## config.mk

```make
export PLATFORM = asap7
export DESIGN_NAME = i2s_tx_sched
export DESIGN_NICKNAME = d
export VERILOG_FILES = /design/src/rtl/i2s_tx_sched.sv
export SDC_FILE = /design/constraint.sdc
export NUM_CORES = 1
export LEC_CHECK = 0
export BUFFER_PORTS_ARGS = -buffer_cell BUFx2_ASAP7_75t_R
export CAP_MARGIN = 5
export CORE_MARGIN = 3
export CORE_UTILIZATION = 27
export CORNER = BC
export CTS_CLUSTER_DIAMETER = 15
export CTS_CLUSTER_SIZE = 28
export DETAILED_ROUTE_END_ITERATION = 10
export SLEW_MARGIN = 0
export SYNTH_ARGS = -nofsm -noshare
export SYNTH_HDL_FRONTEND = slang
export SYNTH_SLANG_ARGS = --single-unit
```

## constraint.sdc

```tcl
# times in ps, capacitances in fF
create_clock -name AMCLK_i -period 580 [get_ports AMCLK_i]
set_input_delay 174 -clock AMCLK_i [delete_from_list [all_inputs] [get_ports AMCLK_i]]
set_output_delay 174 -clock AMCLK_i [all_outputs]
set_load 10 [all_outputs]
```

## src/rtl/i2s_tx_sched.sv

```systemverilog
// i2s_tx_sched
// Buffers stereo sample pairs from the audio core in a small FIFO and presents
// one pair per I2S frame to the transmitter. A one-cycle strobe is issued every
// MCLK_FRAME_DIVIDER clocks. Frame timing comes from AMCLK, not from the source.
// PRIME mutes output until enough samples are queued. RUN plays from the FIFO
// and drops back to PRIME on underrun. Pushes into a full FIFO are dropped and
// flagged as overrun.
module i2s_tx_sched #(
    parameter int I2S_DATA_BITS      = 24,
    parameter int MCLK_FRAME_DIVIDER = 256,
    parameter int FIFO_DEPTH         = 4,
    parameter int PRIME_LEVEL        = 2
) (
    input  logic                          AMCLK_i,
    input  logic                          reset_n,
    input  logic                          enable_i,
    input  logic [I2S_DATA_BITS-1:0]      in_left_i,
    input  logic [I2S_DATA_BITS-1:0]      in_right_i,
    input  logic                          in_valid_i,
    output logic                          in_ready_o,
    output logic [I2S_DATA_BITS-1:0]      APSDATA_LEFT_o,
    output logic [I2S_DATA_BITS-1:0]      APSDATA_RIGHT_o,
    output logic                          APDATA_VALID_o,
    output logic [$clog2(FIFO_DEPTH):0]   fill_level_o,
    output logic                          underrun_o,
    output logic                          overrun_o,
    input  logic                          status_clr_i
);

    localparam int AW = $clog2(FIFO_DEPTH);
    localparam int CW = $clog2(MCLK_FRAME_DIVIDER);
    localparam int PW = 2 * I2S_DATA_BITS;

    localparam logic [1:0] S_IDLE  = 2'd0;
    localparam logic [1:0] S_PRIME = 2'd1;
    localparam logic [1:0] S_RUN   = 2'd2;

    localparam logic [AW:0]   FULL_LVL  = (AW+1)'(FIFO_DEPTH);
    localparam logic [AW:0]   PRIME_LVL = (AW+1)'(PRIME_LEVEL);
    localparam logic [CW-1:0] CNT_LAST  = CW'(MCLK_FRAME_DIVIDER - 1);

    // Control state
    logic [1:0]               r_state;
    logic [CW-1:0]            r_cnt;
    logic [AW-1:0]            r_wr_ptr;
    logic [AW-1:0]            r_rd_ptr;
    logic [AW:0]              r_fill;
    logic                     r_valid;
    logic                     r_underrun;
    logic                     r_overrun;

    // Datapath state
    logic [PW-1:0]            r_mem [FIFO_DEPTH];
    logic [I2S_DATA_BITS-1:0] r_left;
    logic [I2S_DATA_BITS-1:0] r_right;

    // Combinational decode of the registered state
    logic [1:0]               w_state_nxt;
    logic                     w_active;
    logic                     w_tick;
    logic                     w_has_room;
    logic                     w_ready;
    logic                     w_push;
    logic                     w_drop;
    logic                     w_empty;
    logic                     w_prime_ok;
    logic                     w_pop;
    logic                     w_underrun;
    logic [PW-1:0]            w_head;

    assign w_active   = (r_state == S_PRIME) || (r_state == S_RUN);

    // A tick in the same cycle that enable falls is discarded. The frame is
    // abandoned, so no strobe is issued.
    assign w_tick     = enable_i && w_active && (r_cnt == CNT_LAST);

    // Fullness is judged on the registered fill only. A pop on the same edge
    // does not open a slot for a push in that cycle.
    assign w_has_room = (r_fill < FULL_LVL);
    assign w_ready    = enable_i && w_has_room;
    assign w_push     = in_valid_i && w_ready;
    assign w_drop     = in_valid_i && enable_i && !w_has_room;

    assign w_empty    = (r_fill == '0);
    assign w_prime_ok = (r_fill >= PRIME_LVL);
    assign w_pop      = w_tick && (((r_state == S_RUN) && !w_empty) ||
                                   ((r_state == S_PRIME) && w_prime_ok));
    assign w_underrun = w_tick && (r_state == S_RUN) && w_empty;
    assign w_head     = r_mem[r_rd_ptr];

    // Ready is forced low while reset is asserted, so every output reads 0 in
    // reset even when enable_i is held high.
    assign in_ready_o      = reset_n && w_ready;
    assign APSDATA_LEFT_o  = r_left;
    assign APSDATA_RIGHT_o = r_right;
    assign APDATA_VALID_o  = r_valid;
    assign fill_level_o    = r_fill;
    assign underrun_o      = r_underrun;
    assign overrun_o       = r_overrun;

    // Next-state logic: enable low overrides everything and returns to IDLE
    always_comb begin
        w_state_nxt = r_state;
        if (!enable_i) begin
            w_state_nxt = S_IDLE;
        end else begin
            case (r_state)
                S_IDLE:  w_state_nxt = S_PRIME;
                S_PRIME: if (w_tick && w_prime_ok) w_state_nxt = S_RUN;
                S_RUN:   if (w_underrun)           w_state_nxt = S_PRIME;
                default: w_state_nxt = S_IDLE;
            endcase
        end
    end

    // State register
    always_ff @(posedge AMCLK_i or negedge reset_n) begin
        if (!reset_n) begin
            r_state <= S_IDLE;
        end else begin
            r_state <= w_state_nxt;
        end
    end

    // Frame counter: free-running in PRIME/RUN; the power-of-two width gives the wrap.
    // Because the counter is held at 0 in IDLE, PRIME starts counting from 0.
    always_ff @(posedge AMCLK_i or negedge reset_n) begin
        if (!reset_n) begin
            r_cnt <= '0;
        end else if (!enable_i || !w_active) begin
            r_cnt <= '0;
        end else begin
            r_cnt <= r_cnt + 1'b1;
        end
    end

    // FIFO storage: data only, no reset needed
    always_ff @(posedge AMCLK_i) begin
        if (w_push) begin
            r_mem[r_wr_ptr] <= {in_left_i, in_right_i};
        end
    end

    // FIFO pointers and occupancy; disable flushes everything
    always_ff @(posedge AMCLK_i or negedge reset_n) begin
        if (!reset_n) begin
            r_wr_ptr <= '0;
            r_rd_ptr <= '0;
            r_fill   <= '0;
        end else if (!enable_i) begin
            r_wr_ptr <= '0;
            r_rd_ptr <= '0;
            r_fill   <= '0;
        end else begin
            if (w_push) r_wr_ptr <= r_wr_ptr + 1'b1;
            if (w_pop)  r_rd_ptr <= r_rd_ptr + 1'b1;
            case ({w_push, w_pop})
                2'b10:   r_fill <= r_fill + 1'b1;
                2'b01:   r_fill <= r_fill - 1'b1;
                default: r_fill <= r_fill;
            endcase
        end
    end

    // Sample outputs: load head (or mute) on each tick, hold between ticks
    always_ff @(posedge AMCLK_i or negedge reset_n) begin
        if (!reset_n) begin
            r_left  <= '0;
            r_right <= '0;
        end else if (!enable_i) begin
            r_left  <= '0;
            r_right <= '0;
        end else if (w_tick) begin
            if (w_pop) begin
                {r_left, r_right} <= w_head;
            end else begin
                r_left  <= '0;
                r_right <= '0;
            end
        end
    end

    // Frame strobe: one cycle, registered alongside the sample load
    always_ff @(posedge AMCLK_i or negedge reset_n) begin
        if (!reset_n) begin
            r_valid <= 1'b0;
        end else begin
            r_valid <= w_tick;
        end
    end

    // Sticky status flags: a set event in the same cycle as a clear wins
    always_ff @(posedge AMCLK_i or negedge reset_n) begin
        if (!reset_n) begin
            r_underrun <= 1'b0;
            r_overrun  <= 1'b0;
        end else begin
            r_underrun <= (r_underrun && !status_clr_i) || w_underrun;
            r_overrun  <= (r_overrun  && !status_clr_i) || w_drop;
        end
    end

endmodule
```

# Word-level counts from Yosys, hierarchy flattened
# Memories as Yosys holds them, arrays and structs flattened.
# Index checks and enable logic that the tools add are counted.
# op_classes
add_sub_neg	5
order_cmp	2
n_eq_ne	11
mux	19
n_reduce_logical	28
# ops
operator	n
$mux W24	6
$logic_and A1 B1 Y1	15
$mux W2	7
$add A8 B1 Y8 const B	1
$eq A8 B8 Y1 const B	1
$mux W8	1
$ne A2 B1 Y1 const B	3
$pmux W2 S3	1
$pmux W3 S2	1
$logic_not A1 Y1	5
$logic_or A1 B1 Y1	5
$add A2 B1 Y2 const B	2
$eq A2 B1 Y1 const B	2
$eq A2 B2 Y1 const B	2
$add A3 B1 Y3 const B	1
$ge A3 B2 Y1 const B	1
$logic_not A3 Y1	1
$lt A3 B3 Y1 const B	1
$mux W3	1
$ne A3 B1 Y1 const B	1
$ne A3 B2 Y1 const B	1
$ne A3 B3 Y1 const B	1
$sub A3 B1 Y3 const B	1
$logic_not A2 Y1	1
other kinds (2)	3
# word_totals
reg_bits	68
ramBits	192
out_inout_bits	55
mem_count	1
# mem_list
memory	depth	width	rd	rd_ports_with_merged_regs	wr	line_no	text
r_mem	4	48	1	0	1	53	logic [PW-1:0] r_mem [FIFO_DEPTH];

# Depth between registers and ports, before layout
# Gate-level depths: netlist of run 1.
# logic_depth
word_depth	9
depth_mapped	9

# Worst setup path before layout of run 1
# OpenSTA, ideal clock, no wires.
# synth_path
kind	input -> output
startpoint	input enable_i
endpoint	output in_ready_o
arrival_time_ps	260.3
t_required_ps	406.0
slack_ps	145.7
path_stages	3
n_path_buf	2
path_cell_list	BUFx2 > BUFx2 > AND3x1
# synth_between
elab_chain_cells	2
# synth_lines
item	line_no	text
start, declared	16	input logic enable_i,
$logic_and A1 B1 Y1	80	assign w_ready = enable_i && w_has_room;
$logic_and A1 B1 Y1	93	assign in_ready_o = reset_n && w_ready;
end, declared	20	output logic in_ready_o,
# No other way between the ends.

# Worst setup path after layout of run 1
# Same ends and word-level chain as after synthesis.

==> results of run 1 <==
==> power breakdown <==
part	switching, mW	total, mW	leakage [nW]	internal, mW
sequential	0.192	1.27	36.3	1.08
clock	0.232	0.427	4.17	0.195
combinational	0.345	0.859	58.4	0.514
total	0.769	2.56	98.9	1.79
==> cells in the mapped netlist, types with 3 or more instances <==
library cell  count
OR3x1             7
AND2x2           54
OA21x2            5
OR3x4             3
OAI21x1          49
NOR2x1          197
BUFx3            10
BUFx2            82
AND3x1           16
AO32x1           50
DFFHQNx1        192
OA211x2          49
DFFASRHQNx1      68
INVx1           158
AO21x1          245
NAND2x1          55
==> metal layers <==
| layer | wire (um) | GRT usage (%) | vias up |
|---|---|---|---|
| M7 | 0 | 0 | - |
| M3 | 1736 | 9.009 | 434 |
| M4 | 313 | 1.661 | 87 |
| M6 | 0 | 0 | 0 |
| M2 | 1570 | 10.61 | 5932 |
| M5 | 187 | 1.468 | 0 |
| M1 | - | - | 4306 |
==> worst max-delay path by stage <==
stage               slack [ps]  cells past startpoint         end     start
detailed placement         158                      3  in_ready_o  enable_i
global placement           159                      3  in_ready_o  enable_i
floorplan                  146                      3  in_ready_o  enable_i
global route               156                      3  in_ready_o  enable_i
finish                     159                      3  in_ready_o  enable_i
CTS                        158                      3  in_ready_o  enable_i
==> cell families after synthesis <==
kind of cell,count (synthesis),synth area share (%)
XOR/XNOR,5,0.4890
adder cells (fa/ha/maj),1,0.1223
AND/OR/NAND/NOR,343,18.20
other,1,0.02620
AO/OA/AOI/OAI,402,23.82
flip-flops,260,48.97
buffers and inverters,252,8.366
==> cell type report <==
cell class | instances | area share (%)
multi-input combinational | 751 | 38.94
timing repair buffer | 130 | 5.651
sequential | 260 | 44.70
tie | 68 | 1.626
tap | 182 | 2.901
clock inverter | 2 | 0.1674
clock buffer | 17 | 2.200
inverter | 159 | 3.818
==> state kept, by name, summed over array words and instances, names as in the netlist, 2 cells and up <==
register / flops
r_rd_ptr: 2
APSDATA_RIGHT_o: 24
r_mem: 192
r_wr_ptr: 2
fill_level_o: 3
r_state: 2
APSDATA_LEFT_o: 24
r_cnt: 8
==> worst register-to-register path, stage delays in order (launching register included) <==
cell and delay (ps):
DFFASRHQNx1 108, BUFx6f 57, AND2x2 114, AO21x1 18, OAI21x1 10, AO32x1 20
==> stage by stage <==
| stage | setup WS, ps | util, % |
|---|---|---|
| 6_report | 158.6 | 29.97 |
| 5_1_grt | 156.0 | 29.97 |
| 4_1_cts | 158.2 | 29.97 |
| 3_5_place_dp | 158.1 | 29.26 |
| 3_3_place_gp | 159.1 | 29.26 |
| 2_1_floorplan | 145.7 | - |
==> reports/metrics.yaml, run 1 <==
outcome:
  outcome: "finished, final reports clean"
drt:
  drtAntennaViolNets: 0
  drc: 0
  viasPerCell: 6.857
  routed_wl_um: 3806
  wl_per_cell_um: 2.426
  first_iter_violations: 289
  drt-pass1-iter-count: 4
  routed-via-count: 10760
layout:
  regArea_um2: 81.76
  final_common_cell: "AO21x1"
  fin_cells: 1569
  fin_area_um2: 182.9
  final_cell_mix: "245 x AO21x1, 197 x NOR2x1, 192 x DFFHQNx1"
  drive_gt1_share_pct: 19.97
  nNetsFinal: 1437
  fill_cells: 2714
  multi_input_area_um2: 71.24
  antenna_cells: 0
  syn2layout_area_growth_pct: 9.571
synth:
  synth-seq-cells: 260
  syn_area_per_cell_um2: 0.1321
  async_flop_share_pct: 26.15
  synthCells: 1264
  ys_seq_area_share_pct: 48.97
  synth_top_area_share_pct: 33.53
  synth.area.top_cells: "DFFHQNx1 34%, DFFASRHQNx1 15%, AO21x1 13%, NOR2x1 10%, INVx1 4.1%"
  ys_warn_count: 1
  netlist_area_um2: 167.0
  ys.flop_type: "DFFHQNx1"
  synth_cell_types: 33
  yosysTopAreaCell: "DFFHQNx1"
timing:
  finalSetupTns_ps: 0
  maxSlewViolCount: 0
  hold_ws_ps: 46.51
  finClkSkew_ps: 5.867
  tightest_slew_ps: 220.8
  rsz0062_at_grt: "no"
  hold_viol: 0
  fmax_mhz: 2373
  min_period_over_period_pct: 72.66
  relSlewSlack_pct: 30.99
  min_period_ps: 421.4
  setup_viol: 0
global_routing:
  grt_pass1_wl_um: 5691
  grt_start_max_net_pins: 77
  grt_pass1_vias: 9630
  grt_usage_pct: 4.668
  grt-ovfl-total: 0
die:
  initial_core_util_pct: 27.36
  die_h_um: 30.87
  core-area_um2: 610.3
  die_w_um: 30.87
  io_pins: 108
  placementRows: 91
  dieArea_um2: 952.7
place:
  gp_congestion: 0.5277
  dp.cells: 1550
  post-dp-hpwl_um: 2544
  placed_area_um2: 178.6
  numPortBuffers: 107
worst_hold_path:
  whs_path_depth: 2
  hold_start: "r_mem[0][28]$_DFFE_PP_"
  worst_hold_path_type: "reg2reg"
  min_to: "r_mem[0][28]$_DFFE_PP_"
critical_path:
  arrival_ps: 247
  reg2reg_slack_ps: 239
  critPathBufInv: 2
  cpMaxStageDelayCell: "BUFx2"
  end_kind: "output pin"
  cp-start-kind: "input pin"
  cp_top_family: "buffers and inverters"
  worstPathRequired_ps: 406
  worst_path_most_repeated_cell: "BUFx2"
  reg2regPathDepth: 5
  worstPathMaxFanout: 13
  critical_path.cell_chain: "BUFx2 -> AND3x1 -> BUFx2"
  r2r-start: "r_rd_ptr[0]$_DFFE_PN0P_"
  r2r-end: "APSDATA_LEFT_o[6]$_DFFE_PN0P_"
  worst-setup-path-type: "in2out"
  crit_path_max_incr_delay_ps: 26
run:
  drv_cap: 0
cts:
  cts_sinks: 260
  cts_setup_buffers: 0
  cts_root_buffer: "BUFx8"
  cts_resized: 0
  path_clk_slew_ps: 17
  cts_tree: "done"
  htree_levels: 1
  clk_path_buf_depth: 3
  cts_made_buffers: 13
  hold_buffers: 0
  insertion_delay_ps: 63
pwr:
  p_per_area_nw_per_um2: 13990
  p_leak_nw: 98.87
  vdd_drop_max_mv: 3.536
  fin_total_pwr_mw: 2.559
Power figures use the tool's default switching activity.
==> inputs of run 2 (changes only) <==
--- a/config.mk
+++ b/config.mk
@@ -5,6 +5,7 @@
 export SDC_FILE = /design/constraint.sdc
 export NUM_CORES = 1
 export LEC_CHECK = 0
+export ABC_AREA = 1
 export BUFFER_PORTS_ARGS = -buffer_cell BUFx2_ASAP7_75t_R
 export CAP_MARGIN = 5
 export CORE_MARGIN = 3
==> constraint.sdc (replaced) <==
# times in ps, capacitances in fF
create_clock -name AMCLK_i -period 355 [get_ports AMCLK_i]
set_input_delay 106.5 -clock AMCLK_i [delete_from_list [all_inputs] [get_ports AMCLK_i]]
set_output_delay 106.5 -clock AMCLK_i [all_outputs]
set_load 10 [all_outputs]
==> run 2 against run 1 <==
Net effect:
- routed wire length decreased by 1.5%
- area after synthesis decreased by 1.9%
- synthesized cell count decreased by 6.6%
- cell count decreased by 5.0%
- critical path type is now reg2out
- largest cell class unchanged
- largest power group unchanged
==> reports/metrics.yaml, run 2 <==
place:
  placed_area_um2: 173.6  # -2.8%
  dp_slack_ps: 43.96  # -114.1 ps
  post-dp-hpwl_um: 2491  # -2.1%
  numPortBuffers: 107  # unchanged
  gp_congestion: 0.5206  # -1.3%
  dp.cells: 1469  # -5.2%
drt:
  drc: 0  # unchanged
  drtAntennaViolNets: 0  # unchanged
  routed-via-count: 10550  # -2.0%
  first_iter_violations: 211  # -27%
  routed_wl_um: 3748  # -1.5%
  viasPerCell: 7.079  # +3.2%
  wl_m4_um: 339  # +8.3%
  wl_per_cell_um: 2.515  # +3.7%
  dr_wl_m3_um: 1637  # -5.7%
  drt-pass1-iter-count: 4  # unchanged
  m2Wirelength_um: 1516  # -3.4%
synth:
  yosysMostFrequentCell: "AO21x1"
  ys_seq_area_share_pct: 49.92  # +0.95 points
  async_flop_share_pct: 26.15  # unchanged
  ys_warn_count: 1  # unchanged
  synth_commonest_cells: "358 x AO21x1, 192 x DFFHQNx1, 153 x NOR2x1, 91 x NAND2x1, 72 x INVx1"
  synth-seq-cells: 260  # unchanged
  ys.flop_type: "DFFHQNx1"
  synth_top_area_share_pct: 34.18  # +0.65 points
  synth_cell_types: 30  # -9.1%
  synthCells: 1181  # -6.6%
  synth.area.top_cells: "DFFHQNx1 34%, AO21x1 19%, DFFASRHQNx1 16%, NOR2x1 8.2%, NAND2x1 4.9%"
  yosysTopAreaCell: "DFFHQNx1"
  syn_area_per_cell_um2: 0.1387  # +5.0%
  netlist_area_um2: 163.8  # -1.9%
critical_path:
  r2r-start: "fill_level_o[2]$_DFFE_PN0P_"
  cp-start-kind: "flop"
  worstPathMaxFanout: 7  # -6
  reg2reg_slack_ps: 91  # -149 ps
  worstPathRequired_ps: 249  # -158 ps
  worst-setup-path-type: "reg2out"
  r2r-end: "r_mem[3][35]$_DFFE_PP_"
  end_kind: "output pin"
  reg2regPathDepth: 6  # +1
  arrival_ps: 182  # -66 ps
cts:
  cts_made_buffers: 13  # unchanged
  htree_levels: 1  # unchanged
  cts_root_buffer: "BUFx8"
  cts_setup_buffers: 0  # unchanged
  hold_buffers: 0  # unchanged
  cts_tree: "done"
  clk_path_buf_depth: 3  # unchanged
  cts_resized: 0  # unchanged
  cts_sinks: 260  # unchanged
  path_clk_slew_ps: 21  # +4 ps
  insertion_delay_ps: 65  # +3 ps
timing:
  min_period_over_period_pct: 81.18
  setup_viol: 0  # unchanged
  fmax_mhz: 3470
  rsz0062_at_grt: "no"
  relSlewSlack_pct: 49.80  # +19 points
  min_period_ps: 288.2
  hold_ws_ps: 38.32  # -8.185 ps
  finClkSkew_ps: 8.179  # +2.312 ps
  finalSetupTns_ps: 0  # unchanged
  tightest_slew_ps: 160.6  # -60.19 ps
  maxSlewViolCount: 0  # unchanged
  setup_slack_ps: 66.81  # -91.76 ps
  hold_viol: 0  # unchanged
pwr:
  p_leak_nw: 97.89  # -0.99%
  vdd_drop_max_mv: 4.977  # +41%
  p_per_area_nw_per_um2: 20520  # +47%
  fin_total_pwr_mw: 3.658  # +43%
worst_hold_path:
  min_to: "APSDATA_RIGHT_o[4]$_DFFE_PN0P_"
  worst_hold_path_type: "reg2reg"
  whs_path_depth: 1  # -1
  hold_start: "APSDATA_RIGHT_o[4]$_DFFE_PN0P_"
global_routing:
  grt-ovfl-total: 0  # unchanged
  grt_pass1_wl_um: 5586  # -1.8%
  grt_pass1_vias: 9451  # -1.9%
  grt_start_max_net_pins: 97  # +26%
  grt_usage_pct: 4.662  # -0.0061 points
layout:
  largest_reg_flops: 192  # unchanged
  nNetsFinal: 1358  # -5.5%
  antenna_cells: 0  # unchanged
  fin_cells: 1490  # -5.0%
  final_common_cell: "AO21x1"
  registers.top_by_ff_count: "r_mem"
  fin_util_pct: 29.85  # -0.12 points
  drive_gt1_share_pct: 17.56  # -2.4 points
  fill_cells: 2695  # -0.70%
  final_cell_mix: "358 x AO21x1, 192 x DFFHQNx1, 153 x NOR2x1"
  syn2layout_area_growth_pct: 8.821
  fin_area_um2: 178.2  # -2.6%
run:
  drv_cap: 0  # unchanged
die:
  io_pins: 108  # unchanged
  core-area_um2: 597.1  # -2.2%
  die_w_um: 30.63  # -0.77%
  dieArea_um2: 938.1  # -1.5%
  die_h_um: 30.63  # -0.77%
  initial_core_util_pct: 27.43  # +0.078 points
  placementRows: 90  # -1.1%
outcome:
  outcome: "finished, final reports clean"
==> run 2: changes by cell type in the layout (fill, tap and decap cells not counted), sizes merged, moves of 14 or more <==
| cell | previous run | this run |
|---|---|---|
| AO21 | 245 | 358 |
| INV | 161 | 81 |
| AND2 | 54 | 2 |
| OA211 | 49 | 0 |
| OA21 | 5 | 53 |
| NOR2 | 197 | 156 |
| NAND2 | 55 | 93 |
| OAI21 | 49 | 18 |
| AO32 | 50 | 36 |
==> run 2: power by group <==
part | internal (mW) | switching, mW | total, mW
combinational | 0.595 | 0.402 | 0.997
sequential | 1.68 | 0.277 | 1.95
clock | 0.325 | 0.380 | 0.706
==> run 2: kinds of logic (layout without fill, tap and decap cells) <==
kind of cell             Yosys count  count (layout)  synth area share [%]
AO/OA/AOI/OAI                    473             473                 26.87
other                              1              68               0.02670
adder cells (fa/ha/maj)            1               1                0.1246
XOR/XNOR                           1               1               0.09792
flip-flops                       260             260                 49.92
buffers and inverters            171             233                 7.833
AND/OR/NAND/NOR                  274             274                 15.12
==> run 2: worst max path at each step <==
stage | start | to | slack (ps)
after floorplan | enable_i | in_ready_o | 61
after global placement | enable_i | r_mem[3][10]$_DFFE_PP_ | 46
after detailed placement | enable_i | r_mem[3][39]$_DFFE_PP_ | 44
after CTS | fill_level_o[2]$_DFFE_PN0P_ | in_ready_o | 60
after global routing | fill_level_o[2]$_DFFE_PN0P_ | in_ready_o | 59
final | fill_level_o[2]$_DFFE_PN0P_ | in_ready_o | 67
==> run 2: cell type report <==
| cell class | instances | area, um^2 | share of cell area (%) |
|---|---|---|---|
| flip-flops and latches | 260 | 81.76 | 45.87 |
| multi-input cells | 749 | 69.21 | 38.83 |
| repair buffers | 132 | 10.69 | 5.996 |
| well taps | 180 | 5.249 | 2.945 |
| clock buffers | 19 | 4.170 | 2.339 |
| inverters | 80 | 3.703 | 2.078 |
| tie cells | 68 | 2.974 | 1.669 |
| clock inverters | 2 | 0.4811 | 0.2699 |
==> run 2: per-layer routing <==
layer | vias to the layer above | global-route usage (%) | part of all wire (%)
M1 | 4119 | - | -
M7 | - | 0 | 0
M6 | 0 | 0 | 0
M5 | 0 | 1.982 | 6.8
M4 | 91 | 1.745 | 9.0
M3 | 475 | 8.475 | 44
M2 | 5863 | 10.72 | 40
==> run 2: worst max-delay path: stages, from the launching register on <==
cell         delay (ps)
DFFASRHQNx1          67
AND3x1               25
BUFx2                26
==> inputs of run 3 (changes only) <==
--- a/config.mk
+++ b/config.mk
@@ -5,7 +5,7 @@
 export SDC_FILE = /design/constraint.sdc
 export NUM_CORES = 1
 export LEC_CHECK = 0
-export ABC_AREA = 1
+export ABC_AREA = 0
 export BUFFER_PORTS_ARGS = -buffer_cell BUFx2_ASAP7_75t_R
 export CAP_MARGIN = 5
 export CORE_MARGIN = 3
==> constraint.sdc (replaced) <==
# times in ps, capacitances in fF
create_clock -name AMCLK_i -period 260 [get_ports AMCLK_i]
set_input_delay 78 -clock AMCLK_i [delete_from_list [all_inputs] [get_ports AMCLK_i]]
set_output_delay 78 -clock AMCLK_i [all_outputs]
set_load 10 [all_outputs]
==> run 3 against run 2 <==
Net effect:
- final area is 6.2% higher
- critical path type is now in2out
- largest cell class unchanged
- cell count rose by 8.8%
- clock skew fell by 2.7 ps
==> reports/metrics.yaml, run 3 (synthesis results as in run 1) <==
outcome:
  outcome: "finished, final reports clean"
timing:
  min_period_over_period_pct: 95.45
  hold_viol: 0  # unchanged
  setup_viol: 0  # unchanged
  rsz0062_at_grt: "no"
  fmax_mhz: 4030
  relSlewSlack_pct: 59.36  # +9.6 points
  finalSetupTns_ps: 0  # unchanged
  tightest_slew_ps: 130.0  # -30.59 ps
  min_period_ps: 248.2
  finClkSkew_ps: 5.516  # -2.664 ps
  setup_slack_ps: 11.84  # -54.97 ps
  maxSlewViolCount: 0  # unchanged
critical_path:
  crit_path_max_incr_delay_ps: 26  # -41 ps
  worstPathMaxFanout: 24  # +17
  cp-start-kind: "input pin"
  worstPathRequired_ps: 182  # -67 ps
  cpMaxStageDelayCell: "BUFx2"
  worst_path_most_repeated_cell: "BUFx2"
  reg2reg_slack_ps: 13  # -78 ps
  end_kind: "output pin"
  worst-setup-path-type: "in2out"
  arrival_ps: 170  # -12 ps
  critical_path.cell_chain: "BUFx2 -> BUFx3 -> AND3x1 -> BUFx2"
cts:
  cts_tree: "done"
  hold_buffers: 0  # unchanged
  path_clk_slew_ps: 19  # -2 ps
  htree_levels: 1  # unchanged
  cts_made_buffers: 13  # unchanged
  cts_root_buffer: "BUFx8"
  cts_sinks: 260  # unchanged
  clk_path_buf_depth: 3  # unchanged
  insertion_delay_ps: 63  # -3 ps
drt:
  drc: 0  # unchanged
  wl_per_cell_um: 2.360  # -6.2%
  viasPerCell: 6.806  # -3.9%
  routed-via-count: 11030  # +4.6%
  routed_wl_um: 3825  # +2.1%
  drt-pass1-iter-count: 4  # unchanged
  first_iter_violations: 244  # +16%
  drtAntennaViolNets: 0  # unchanged
layout:
  largest_reg_flops: 192  # unchanged
  fill_cells: 2777  # +3.0%
  nNetsFinal: 1488  # +9.6%
  final_cell_mix: "244 x AO21x1, 197 x NOR2x1, 192 x DFFHQNx1"
  fin_cells: 1621  # +8.8%
  regArea_um2: 81.76  # unchanged
  fin_area_um2: 189.4  # +6.2%
  antenna_cells: 0  # unchanged
  multi_input_area_um2: 71.31  # +3.0%
  drive_gt1_share_pct: 23.00  # +5.4 points
  syn2layout_area_growth_pct: 13.42
  registers.top_by_ff_count: "r_mem"
  final_common_cell: "AO21x1"
  fin_util_pct: 31.03  # +1.2 points
pwr:
  p_leak_nw: 108.1  # +10%
  p_per_area_nw_per_um2: 30330  # +48%
  vdd_drop_max_mv: 7.273  # +46%
die:
  dieArea_um2: 952.7  # +1.6%
  die_h_um: 30.87  # +0.77%
  core-area_um2: 610.3  # +2.2%
  die_w_um: 30.87  # +0.77%
  placementRows: 91  # +1.1%
  initial_core_util_pct: 27.36  # -0.078 points
  io_pins: 108  # unchanged
global_routing:
  grt-ovfl-total: 0  # unchanged
  grt_pass1_vias: 9897  # +4.7%
  grt_usage_pct: 4.685  # +0.024 points
  grt_pass1_wl_um: 5754  # +3.0%
  grt_start_max_net_pins: 69  # -29%
place:
  dp.cells: 1599  # +8.8%
  placed_area_um2: 184.5  # +6.3%
  dp_slack_ps: -3.448  # -47.40 ps
  post-dp-hpwl_um: 2733  # +9.7%
  gp_congestion: 0.5401  # +3.7%
  numPortBuffers: 107  # unchanged
worst_hold_path:
  worst_hold_path_type: "in2reg"
run:
  drv_cap: 0  # unchanged
## run 3: changes by cell type in the layout (fill, tap and decap cells not counted), moves of 31 or more
cell | before | now
OAI21x1 | 18 | 49
OA21x2 | 53 | 5
NAND2x1 | 91 | 55
INVx1 | 70 | 156
OA211x2 | 0 | 49
NOR2x1 | 153 | 197
AO21x1 | 358 | 244
AND2x2 | 2 | 54
## run 3: power breakdown
part | leakage (nW) | switching [mW] | internal [mW]
clock network | 4.22 | 0.516 | 0.440
registers | 36.3 | 0.429 | 2.41
logic | 67.6 | 0.780 | 1.17
## run 3: metrics by stage
step	power [mW]	hold slack, ps
final	5.743	30.58
after global routing	5.946	25.56
after CTS	5.777	27.20
after detailed placement	4.836	46.35
after global placement	4.814	46.06
after floorplan	4.636	44.96
## run 3: final cells by class
type / count / share of cell area [%]
inverters: 159 / 3.696
tie cells: 68 / 1.571
clock inverters: 2 / 0.2541
clock buffers: 18 / 2.164
well taps: 182 / 2.803
multi-input cells: 751 / 37.66
repair buffers: 181 / 8.677
flip-flops and latches: 260 / 43.18
## run 3: worst max-delay path, delay by kind of cell
kind | cells | cell delay, ps
simple gates | 1 | 22
buf+inv | 3 | 67
## run 3: per-layer routing
metal	vias up	GRT usage, %	routed length (um)
M2	6086	11.23	1655
M4	81	1.338	275
M5	0	1.398	171
M7	-	0	0
M3	457	8.860	1722
M1	4409	-	-
M6	0	0	0
## run 3: final timing paths
kind | from | end | cells past startpoint
hold / removal | in_right_i[3] | r_mem[1][3]$_DFFE_PP_ | 2
hold reg to reg | underrun_o$_DFF_PN0_ | underrun_o$_DFF_PN0_ | 2
setup / recovery | enable_i | in_ready_o | 4
setup reg to reg | r_cnt[1]$_DFF_PN0_ | fill_level_o[0]$_DFFE_PN0P_ | 7
max in group asynchronous | reset_n | APSDATA_LEFT_o[16]$_DFFE_PN0P_ | 2
min in group asynchronous | reset_n | APSDATA_RIGHT_o[20]$_DFFE_PN0P_ | 2
## run 3: repair_timing
item,4_1_cts,5_1_grt
setup buffers,0,2
setup endpoints to repair,0,3
resized for setup,0,1
